===== src/rtl/run_ctrl_pkg.sv =====
// Shared types and default widths for the run controller.
package run_ctrl_pkg;

  typedef enum logic [1:0] {
    RC_IDLE = 2'd0,
    RC_ARM  = 2'd1,
    RC_RUN  = 2'd2,
    RC_DONE = 2'd3
  } rc_state_e;

  localparam int RC_CNT_W  = 16;
  localparam int RC_RUNS_W = 8;

endpackage


===== src/rtl/run_ctrl_if.sv =====
// Control/status bundle between a sequencing master and run_ctrl.
// The pause line exists only when RUN_CTRL_PAUSE_EN is defined.
interface run_ctrl_if #(
  parameter int CNT_W  = 16,
  parameter int RUNS_W = 8
);
  logic              start;
  logic              abort;
  logic [CNT_W-1:0]  limit_val;
  logic [RUNS_W-1:0] runs;
`ifdef RUN_CTRL_PAUSE_EN
  logic              pause;
`endif
  logic              sreset;
  logic              busy;
  logic              done;
  logic              tick;
  logic [CNT_W-1:0]  cnt;
  logic [RUNS_W-1:0] run_idx;

`ifdef RUN_CTRL_PAUSE_EN
  modport master (output start, abort, limit_val, runs, pause,
                  input  sreset, busy, done, tick, cnt, run_idx);
  modport slave  (input  start, abort, limit_val, runs, pause,
                  output sreset, busy, done, tick, cnt, run_idx);
`else
  modport master (output start, abort, limit_val, runs,
                  input  sreset, busy, done, tick, cnt, run_idx);
  modport slave  (input  start, abort, limit_val, runs,
                  output sreset, busy, done, tick, cnt, run_idx);
`endif

endinterface


===== src/rtl/run_ctrl_cnt.sv =====
// Cycle counter wrapping at limit plus a completed-run counter.
// last flags the wrap that finishes the final run of a finite sequence.
module run_ctrl_cnt
  import run_ctrl_pkg::*;
#(
  parameter int CNT_W  = RC_CNT_W,
  parameter int RUNS_W = RC_RUNS_W
) (
  input  logic              mclk,
  input  logic              reset,
  input  logic              clr,
  input  logic              en,
  input  logic [CNT_W-1:0]  limit,
  input  logic [RUNS_W-1:0] runs,
  output logic              wrap,
  output logic              last,
  output logic [CNT_W-1:0]  cnt,
  output logic [RUNS_W-1:0] run_idx
);

  logic [CNT_W-1:0]  cnt_q, cnt_d;
  logic [RUNS_W-1:0] idx_q, idx_d;
  logic [RUNS_W-1:0] idx_inc;

  assign idx_inc = idx_q + RUNS_W'(1);
  assign wrap    = en && (cnt_q == limit);
  // runs == 0 is the continuous mode, so it never produces a last wrap
  assign last    = wrap && (runs != '0) && (idx_inc == runs);

  always_comb begin
    cnt_d = cnt_q;
    idx_d = idx_q;
    if (clr) begin
      cnt_d = '0;
      idx_d = '0;
    end else if (wrap) begin
      cnt_d = '0;
      idx_d = idx_inc;
    end else if (en) begin
      cnt_d = cnt_q + CNT_W'(1);
    end
  end

  always_ff @(posedge mclk) begin
    if (reset) begin
      cnt_q <= '0;
      idx_q <= '0;
    end else begin
      cnt_q <= cnt_d;
      idx_q <= idx_d;
    end
  end

  assign cnt     = cnt_q;
  assign run_idx = idx_q;

endmodule


===== src/rtl/run_ctrl.sv =====
// Run sequencer: IDLE -> ARM (soft reset, latch config) -> RUN -> DONE.
// Optional counter stall via pause when RUN_CTRL_PAUSE_EN is defined.
module run_ctrl
  import run_ctrl_pkg::*;
#(
  parameter int CNT_W  = RC_CNT_W,
  parameter int RUNS_W = RC_RUNS_W
) (
  input logic       mclk,
  input logic       reset,
  run_ctrl_if.slave bus
);

  rc_state_e         state_q, state_d;
  logic [CNT_W-1:0]  limit_q, limit_d;
  logic [RUNS_W-1:0] runs_q, runs_d;
  logic              hold;
  logic              cnt_en;
  logic              wrap;
  logic              last;

`ifdef RUN_CTRL_PAUSE_EN
  assign hold = bus.pause;
`else
  assign hold = 1'b0;
`endif

  // a paused counter cannot wrap, so pause also suppresses tick and DONE
  assign cnt_en = (state_q == RC_RUN) && !hold;

  run_ctrl_cnt #(
    .CNT_W  (CNT_W),
    .RUNS_W (RUNS_W)
  ) u_cnt (
    .mclk    (mclk),
    .reset   (reset),
    .clr     (state_q == RC_ARM),
    .en      (cnt_en),
    .limit   (limit_q),
    .runs    (runs_q),
    .wrap    (wrap),
    .last    (last),
    .cnt     (bus.cnt),
    .run_idx (bus.run_idx)
  );

  always_ff @(posedge mclk) begin
    if (reset) begin
      state_q <= RC_IDLE;
      limit_q <= '0;
      runs_q  <= '0;
    end else begin
      state_q <= state_d;
      limit_q <= limit_d;
      runs_q  <= runs_d;
    end
  end

  always_comb begin
    state_d = state_q;
    limit_d = limit_q;
    runs_d  = runs_q;
    unique case (state_q)
      RC_IDLE: if (bus.start) state_d = RC_ARM;
      RC_ARM: begin
        limit_d = bus.limit_val;
        runs_d  = bus.runs;
        state_d = bus.abort ? RC_IDLE : RC_RUN;
      end
      RC_RUN: begin
        if (bus.abort)  state_d = RC_IDLE;
        else if (last)  state_d = RC_DONE;
      end
      RC_DONE: begin
        if (bus.abort)      state_d = RC_IDLE;
        else if (bus.start) state_d = RC_ARM;
      end
      default: state_d = RC_IDLE;
    endcase
  end

  always_comb begin
    bus.sreset = (state_q != RC_RUN);
    bus.busy   = (state_q == RC_ARM) || (state_q == RC_RUN);
    bus.done   = (state_q == RC_DONE);
    bus.tick   = wrap;
  end

endmodule


===== src/flat_wrapper.sv =====
// flat-port wrapper written by rule: the top's interface ports become plain ports
module run_ctrl_flat import run_ctrl_pkg::*;
#(
  parameter int CNT_W  = RC_CNT_W,
  parameter int RUNS_W = RC_RUNS_W
)
  (mclk, reset, bus_start, bus_abort, bus_limit_val, bus_runs, bus_sreset, bus_busy, bus_done, bus_tick, bus_cnt, bus_run_idx);
  run_ctrl_if #(.CNT_W(CNT_W), .RUNS_W(RUNS_W)) bus_i ();
  input logic mclk;
  input logic reset;
  input wire logic [$bits(bus_i.start)-1:0] bus_start;
  input wire logic [$bits(bus_i.abort)-1:0] bus_abort;
  input wire logic [$bits(bus_i.limit_val)-1:0] bus_limit_val;
  input wire logic [$bits(bus_i.runs)-1:0] bus_runs;
  output wire logic [$bits(bus_i.sreset)-1:0] bus_sreset;
  output wire logic [$bits(bus_i.busy)-1:0] bus_busy;
  output wire logic [$bits(bus_i.done)-1:0] bus_done;
  output wire logic [$bits(bus_i.tick)-1:0] bus_tick;
  output wire logic [$bits(bus_i.cnt)-1:0] bus_cnt;
  output wire logic [$bits(bus_i.run_idx)-1:0] bus_run_idx;
  assign bus_i.start = bus_start;
  assign bus_i.abort = bus_abort;
  assign bus_i.limit_val = bus_limit_val;
  assign bus_i.runs = bus_runs;
  assign bus_sreset = bus_i.sreset;
  assign bus_busy = bus_i.busy;
  assign bus_done = bus_i.done;
  assign bus_tick = bus_i.tick;
  assign bus_cnt = bus_i.cnt;
  assign bus_run_idx = bus_i.run_idx;
  run_ctrl #(.CNT_W(CNT_W), .RUNS_W(RUNS_W)) u_core (.mclk(mclk), .reset(reset), .bus(bus_i));
endmodule

===== config.mk =====
export PLATFORM = asap7
export DESIGN_NAME = run_ctrl_flat
export DESIGN_NICKNAME = d
export VERILOG_FILES = /design/src/rtl/run_ctrl_pkg.sv /design/src/rtl/run_ctrl_if.sv /design/src/rtl/run_ctrl_cnt.sv /design/src/rtl/run_ctrl.sv /design/src/flat_wrapper.sv
export SDC_FILE = /design/constraint.sdc
export NUM_CORES = 1
export LEC_CHECK = 0
export ABC_AREA = 1
export BUFFER_PORTS_ARGS = -buffer_cell BUFx4_ASAP7_75t_R
export CORE_ASPECT_RATIO = 1.1
export CORE_MARGIN = 2.5
export CORE_UTILIZATION = 37
export CORNER = BC
export CTS_CLUSTER_SIZE = 12
export DETAILED_ROUTE_END_ITERATION = 10
export GPL_TIMING_DRIVEN = 0
export PLACE_DENSITY = 0.61
export SYNTH_ARGS = -nofsm -noshare
export SYNTH_HDL_FRONTEND = slang
export SYNTH_SLANG_ARGS = --single-unit

===== constraint.sdc =====
# times in ps, capacitances in fF
create_clock -name mclk -period 180 [get_ports mclk]
set_clock_uncertainty 5 [all_clocks]
set_input_delay 0 -clock mclk [delete_from_list [all_inputs] [get_ports mclk]]
set_output_delay 0 -clock mclk [all_outputs]
set_load 2 [all_outputs]

# Word level (Yosys, flattened, before mapping)
# Cells that the tools add are included.
# Widths: inputs -> output; s select.
[word_totals]
regBits = 50
out_inout_bits = 28
word_cells = 28
[op_classes]
addsub = 2
n_eq_ne = 7
n_mux = 6
reduce_logical = 8
[ops]
columns = ["op", "n"]
rows = [
  ["$add 16x1->16 const B", 1],
  ["$eq 16x16->1", 1],
  ["$mux 2", 5],
  ["$add 8x1->8 const B", 1],
  ["$eq 8x8->1", 1],
  ["$pmux 2 s4", 1],
  ["$reduce_bool 8->1", 1],
  ["$eq 2x2->1 const B", 2],
  ["$logic_and 1x1->1", 3],
  ["$ne 3x2->1 const B", 1],
  ["$reduce_or 3->1", 1],
  ["$eq 2x1->1 const B", 1],
  ["$logic_not 2->1", 1],
  ["$ne 2x2->1 const B", 1],
  ["$reduce_or 2->1", 1],
  ["$logic_or 1x1->1", 1],
]

# Logic depth before layout (Yosys ltp)
# Gate-level depths: netlist of run 1.
[depth]
depth_word = 7
ltp_mapped = 12
mapped_depth_nobuf = 11

# Hierarchy
# A second synthesis of run 1 with hierarchy kept.
[unflattened]
hier_cells = 370
hier_area_um2 = 48.843
[modules_own_cells]
columns = ["mod", "n_inst", "cells_each", "area_per_inst_um2", "seq_area_each_um2"]
rows = [
  ["run_ctrl_cnt", 1, 219, 28.868, 6.998],
  ["run_ctrl", 1, 151, 19.975, 7.582],
]

# Least setup slack after synthesis of run 1
# OpenSTA, ideal clock, no wires.
[synth_path]
path_kind = "register to register"
startpoint = "register u_core.state_q[0]"
endpoint = "register u_core.u_cnt.cnt_q[7], in the netlist u_core.u_cnt.cnt[7]"
setup_ps = 15.2
arrival_ps = 187.6
setup_slack_ps = -27.8
path_stages_with_launch = 10
n_path_buf = 0
path_cell_list = "DFFHQNx1 > INVx3 > NOR2x2 > AND2x4 > NAND2x2 > NOR2x1 > NAND2x1 > NOR2x1 > NAND2x1 > AND3x2"
[synth_between]
elab_chain_cells = 3
word_cells_on_any_way = 4
classes_between = "eq/ne: 2; reduce/logical: 2"
[synth_rtl]
columns = ["element", "line_no", "rtl"]
rows = [
  ["start, declared", "run_ctrl.sv:14", "rc_state_e state_q, state_d;"],
  ["start signal, assigned", "run_ctrl.sv:53", "state_q <= state_d;"],
  ["$eq 2x2->1", "run_ctrl.sv:29", "assign cnt_en = (state_q == RC_RUN) && !hold;"],
  ["$logic_and 1x1->1", "run_ctrl_cnt.sv:26", "assign wrap = en && (cnt_q == limit);"],
  ["$reduce_or 3->1 (no source line)", "n/a", ""],
  ["end signal, assigned", "run_ctrl_cnt.sv:49", "cnt_q <= cnt_d;"],
  ["end, declared", "run_ctrl_cnt.sv:21", "logic [CNT_W-1:0] cnt_q, cnt_d;"],
]
# Several ways; a longest one is shown, not always the timed one.
# A chain may end at the register's enable or synchronous reset.

# Worst setup path in the final report of run 1
[layout_path]
startpoint = "register u_core.u_cnt.cnt_q[8], in the netlist u_core.u_cnt.cnt[8]"
endpoint = "register u_core.u_cnt.idx_q[5], in the netlist u_core.u_cnt.run_idx[5]"
[layout_between]
elab_chain_cells = 2
[layout_rtl]
columns = ["element", "line_no", "rtl"]
rows = [
  ["$eq 16x16->1", "run_ctrl_cnt.sv:26", ""],
  ["$logic_and 1x1->1", "run_ctrl_cnt.sv:26", ""],
  ["end signal, assigned", "run_ctrl_cnt.sv:50", "idx_q <= idx_d;"],
  ["end, declared", "run_ctrl_cnt.sv:22", "logic [RUNS_W-1:0] idx_q, idx_d;"],
]
# No other way between the ends.

==> results of run 1 <==
## timing repair
item,in CTS,in global routing
setup endpoints to repair,51,36
cloned,0,0
setup buffers,30,8
hold buffers,81,0
pin swaps,15,14
resized for setup,16,11
endpoints found under the hold margin,30,0
## power breakdown
| part | leakage, nW | internal (mW) | switching [mW] |
|---|---|---|---|
| Combinational | 37.9 | 0.151 | 0.124 |
| Clock | 0.516 | 0.0836 | 0.137 |
| Sequential | 8.54 | 0.442 | 0.0200 |
| Total | 47.0 | 0.677 | 0.281 |
## routing by layer
metal,GRT usage (%),up-vias,routed length (um)
M7,0,-,0
M4,2.43,33,99
M1,-,1545,-
M6,0,0,0
M3,11.2,140,576
M5,1.47,0,42
M2,9.60,1954,404
## how the worst max path moves through the flow
stage | slack [ps] | endpoint | start | depth (start not counted)
6_report | -32 | u_core.u_cnt.run_idx[5] | u_core.u_cnt.cnt[8] | 11
2_1_floorplan | -26 | u_core.u_cnt.cnt[7] | u_core.state_q[0] | 9
5_1_grt | -39 | u_core.u_cnt.run_idx[5] | u_core.u_cnt.cnt[8] | 11
3_3_place_gp | -51 | u_core.u_cnt.cnt[7] | u_core.state_q[1] | 7
3_5_place_dp | -52 | u_core.u_cnt.cnt[7] | u_core.state_q[1] | 7
4_1_cts | -30 | u_core.u_cnt.cnt[7] | u_core.u_cnt.cnt[8] | 10
## worst max-delay path, cell delays in order (launching register included)
cell	delay [ps]
DFFHQNx1	48
INVx4	11
BUFx6f	14
NOR2x2	7
AO21x2	23
NOR3x2	12
NAND2x2	9
NOR2x2	12
NAND2x1	14
BUFx6f	19
AO21x1	19
NOR2x1	7
## Yosys cell counts, types with 3 or more instances
cell / instances / area (um^2)
NAND2x1: 56 / 4.90
DFFHQNx1: 50 / 14.6
INVx1: 44 / 1.92
NOR2x1: 43 / 3.76
OA21x2: 39 / 3.98
AOI21x1: 17 / 1.98
XOR2x2: 11 / 1.76
AO21x1: 10 / 0.875
INVx2: 10 / 0.583
NOR3x1: 10 / 1.60
OAI21x1: 10 / 1.17
AND3x4: 8 / 1.63
NAND2x2: 8 / 1.17
AND4x1: 7 / 0.714
BUFx2: 7 / 0.510
AND3x1: 6 / 0.525
NOR2x2: 6 / 0.875
AND2x2: 5 / 0.437
NAND3x1: 4 / 0.642
BUFx3: 3 / 0.262
BUFx6f: 3 / 0.437
XNOR2x2: 3 / 0.481
## through the flow
step	util, %	cell area [um^2]	hold WS, ps	setup TNS, ps
6_report	53.3	66.1	4.36	-719
5_1_grt	53.3	66.1	3.63	-883
4_1_cts	52.4	65.1	3.04	-684
3_5_place_dp	44.6	55.3	17.6	-1581
3_3_place_gp	44.6	55.3	17.1	-1556
2_1_floorplan	-	47.3	0.0234	-506
## registers in the layout, indices dropped and copies added (netlist names)
signal	count
u_core.u_cnt.run_idx	8
u_core.u_cnt.cnt	16
u_core.state_q	2
u_core.limit_q	16
u_core.runs_q	8
## area by class of cell
class | instances | area (um^2) | area share (%)
flip-flops and latches | 50 | 14.7 | 22.2
inverters | 60 | 3.19 | 4.83
multi-input cells | 255 | 28.6 | 43.3
clock buffers | 6 | 0.627 | 0.948
well taps | 86 | 2.51 | 3.79
plain buffers | 12 | 1.43 | 2.16
clock inverters | 1 | 0.0729 | 0.110
repair buffers | 173 | 15.0 | 22.7
## kinds of logic after synthesis
kind of cell | after synthesis | synth area share [%]
AND/OR/NAND/NOR | 160 | 36.6
AO/OA/AOI/OAI | 80 | 18.2
buffers and inverters | 73 | 9.04
flip-flops | 50 | 31.0
XOR/XNOR | 15 | 5.14
==> flow_summary.ini, run 1 <==
[detailed_routing]
wl_mm = 1.12
drt_iter0_markers = 70
via_per_inst = 5.71
postRouteAntennaNets = 0
post_drt_wl_per_cell_um = 1.74
first_pass_iters = 2
drcViolationCount = 0
num_vias = 3672

[cts]
clk_transition_reported_paths_ps = 22
cts_tree = built
cts_buffers = 5
htreeDepth = 2
cts_sinks = 50
clockRootBuffer = BUFx4
clk_path_buf_depth = 2
clk_latency_ps = 45

[floorplan]
io_pins = 56
start_util_pct = 37.9
core_um2 = 124
rows = 43
die_w_um = 15.8
dieArea_um2 = 265
die_h_um = 16.8

[synthesis]
ys_seq_area_share_pct = 31.0
synth_ff_type = DFFHQNx1
async_flop_share_pct = 0
yosysUniqueCellTypes = 35
netlist_area_um2 = 47.1
syn_avg_cell_area_um2 = 0.125
synthCells = 378
ys_seq_elements = 50
ys_warn_count = 1
synth_fp_nets = 406

[sta]
finalHoldViolCount = 0
setup_violations = 27
worst_slew_pin_slew_ps = 48.4
fmax_ghz = 4.72
slew_violations = 0
fin_crit_sh_pct = 118
fin_crit_ps = 212
timing.final.ws_setup_ps = -31.7
grt_setup_unrepaired = true
slew_headroom_pct = 84.9

[critical_path]
cp-start-kind = flip-flop
required_ps = 212
critPathCaptureType = flip-flop
r2r_slack_ps = -32
critPathKind = flip-flop to flip-flop
ff2ff_path_depth = 11
rr_startpoint = u_core.u_cnt.cnt[8]
crit_fanout = 10
r2r_end = u_core.u_cnt.run_idx[5]
arrival_ps = 244

[layout]
nFillCells = 711
area_growth_syn_to_layout_pct = 40.4
final_net_count = 585
antennaDiodeCount = 0
drive_gt1_share_pct = 56.4
final_common_cell = BUFx2
fin_cells = 643
mostFrequentLayoutCells = BUFx2, BUFx4, NAND2x1, DFFHQNx1, NOR2x1

[min_path]
hold_class = input port to flip-flop
min-delay-start = bus_limit_val[6]
min_to = u_core.limit_q[6]
holdPathStages = 5

[power_and_ir_drop]
powerDensity_mw_per_mm2 = 14500
total_leakage_power_nw = 47.0
fin_total_pwr_mw = 0.958
ir_drop_uv = 4850

[placement]
dp_cells = 518
hpwl_um = 864
pre_cts_slack_ps = -51.5
portBuffers = 54
gp_congestion = 0.555

[global_route]
track_usage_pct = 5.13
grt_pass1_wl_mm = 1.76
grt_max_degree = 15
grt_pass1_vias = 3643
grt.overflow.total = 0

[flow_run]
cap_violations = 0

[status]
violations = setup timing
status = finished with violations
Note: power is estimated with default switching activity, not from simulation.
==> inputs of run 2 (changes only) <==
SLEW_MARGIN = 20   (was unset)
clock period = 186 ps   (was 180 ps; I/O delays follow)
==> run 2 against run 1 <==
  * The run still ends with setup timing unresolved
  * Register-to-register slack better by 7 ps
  * Wire length increased by 1.1%
  * Utilization up 0.80 points
  * Largest cell class unchanged
==> flow_summary.ini, run 2 (same netlist as run 1, synthesis figures left out) <==
[placement]
postPlaceCellArea_um2 = 55.3
portBuffers = 54
hpwl_um = 865
pre_cts_slack_ps = -46.7
gp_congestion = 0.545
dp_cells = 518

[cts]
cts_tree = built
clockRootBuffer = BUFx4
clk_transition_reported_paths_ps = 22
cts_sinks = 50
clk_path_buf_depth = 2
clk_latency_ps = 44
cts_buffers = 5
htreeDepth = 2

[layout]
fin_cells = 649
post-route-util_pct = 54.1
fin_area_um2 = 67.1
final_common_cell = BUFx2
mostFrequentLayoutCells = BUFx2, BUFx4, NAND2x1, DFFHQNx1
area_growth_syn_to_layout_pct = 42.5
seq_area_um2 = 14.7
antennaDiodeCount = 0
nFillCells = 702
drive_gt1_share_pct = 57.9
multi_input_area_um2 = 28.8
final_net_count = 590

[detailed_routing]
first_pass_iters = 3
drcViolationCount = 0
postRouteAntennaNets = 0
num_vias = 3618
drt_iter0_markers = 68
wl_m4_um = 89
post_drt_wl_per_cell_um = 1.75
wl_mm = 1.13
via_per_inst = 5.57
wl_m3_um = 560
wl_m2_um = 427

[status]
status = finished with violations
violations = setup timing

[power_and_ir_drop]
total_leakage_power_nw = 48.5
powerDensity_mw_per_mm2 = 14500
fin_total_pwr_mw = 0.975
ir_drop_uv = 5740

[floorplan]
start_util_pct = 37.9
core_um2 = 124
die_h_um = 16.8
io_pins = 56
die_w_um = 15.8
dieArea_um2 = 265
rows = 43

[sta]
fin_crit_ps = 210
whs_ps = 3.37
tns_ps = -490
worst_slew_pin_slew_ps = 49.2
grt_setup_unrepaired = true
slew_violations = 0
timing.final.ws_setup_ps = -24.3
finalHoldViolCount = 0
setup_violations = 28
fin_crit_sh_pct = 113
slew_headroom_pct = 84.6
fmax_ghz = 4.76

[global_route]
grt_pass1_wl_mm = 1.79
grt_pass1_vias = 3594
grt.overflow.total = 0
grt_max_degree = 15
track_usage_pct = 5.29

[flow_run]
cap_violations = 0

[critical_path]
critPathCaptureType = flip-flop
max_stage_delay_ps = 49
r2r_slack_ps = -24
arrival_ps = 243
crit_fanout = 10
required_ps = 218
cp-start-kind = flip-flop
worst_path_max_delay_cell = DFFHQNx1
critical_path.cell_chain = INVx5 -> NOR2x2 -> INVx2 -> NAND2x2 -> AOI211x1 -> NAND2x2 -> NOR2x2 -> AOI21x1 -> BUFx6f -> AND3x2
critPathKind = flip-flop to flip-flop

[min_path]
hold_class = input port to flip-flop
-- run 2: worst max-delay path: cells and delay by family (launching register included) --
family          cells  cell delay (ps)
buf+inv             3               37
flops               1               49
simple gates        5               72
compound gates      2               33
-- run 2: final cells by class --
class | instances | share of cell area (%)
multi-input cells | 255 | 43.0
repair buffers | 177 | 23.1
flip-flops and latches | 50 | 21.9
inverters | 60 | 4.78
well taps | 86 | 3.74
plain buffers | 13 | 2.02
clock buffers | 8 | 1.39
-- run 2: power breakdown --
| group | internal [mW] | switching (mW) |
|---|---|---|
| sequential | 0.428 | 0.0196 |
| combinational | 0.149 | 0.122 |
| clock | 0.121 | 0.135 |
| total | 0.698 | 0.277 |
-- run 2: worst paths after layout --
kind	startpoint	to	cells after the start
hold / removal	bus_limit_val[4]	u_core.limit_q[4]	5
setup / recovery	u_core.u_cnt.cnt[13]	u_core.u_cnt.cnt[7]	10
setup reg to reg	u_core.u_cnt.cnt[13]	u_core.u_cnt.cnt[7]	10
hold reg to reg	u_core.u_cnt.run_idx[7]	u_core.u_cnt.run_idx[7]	1
-- run 2: metal layers --
metal / global-route usage [%] / share of wire [%] / vias to the layer above
M3: 11.1 / 49 / 133
M6: 0 / 0 / 0
M7: 0 / 0 / -
M1: - / - / 1558
M4: 2.16 / 7.9 / 35
M2: 10.6 / 38 / 1892
M5: 1.74 / 4.9 / 0
-- run 2: timing repair --
action	4_1_cts	5_1_grt
setup buffers	31	10
hold endpoints to repair	30	0
pin swaps	21	11
resized for setup	22	13
hold buffers	81	0
gates cloned	1	0
endpoints found under the setup margin	51	40
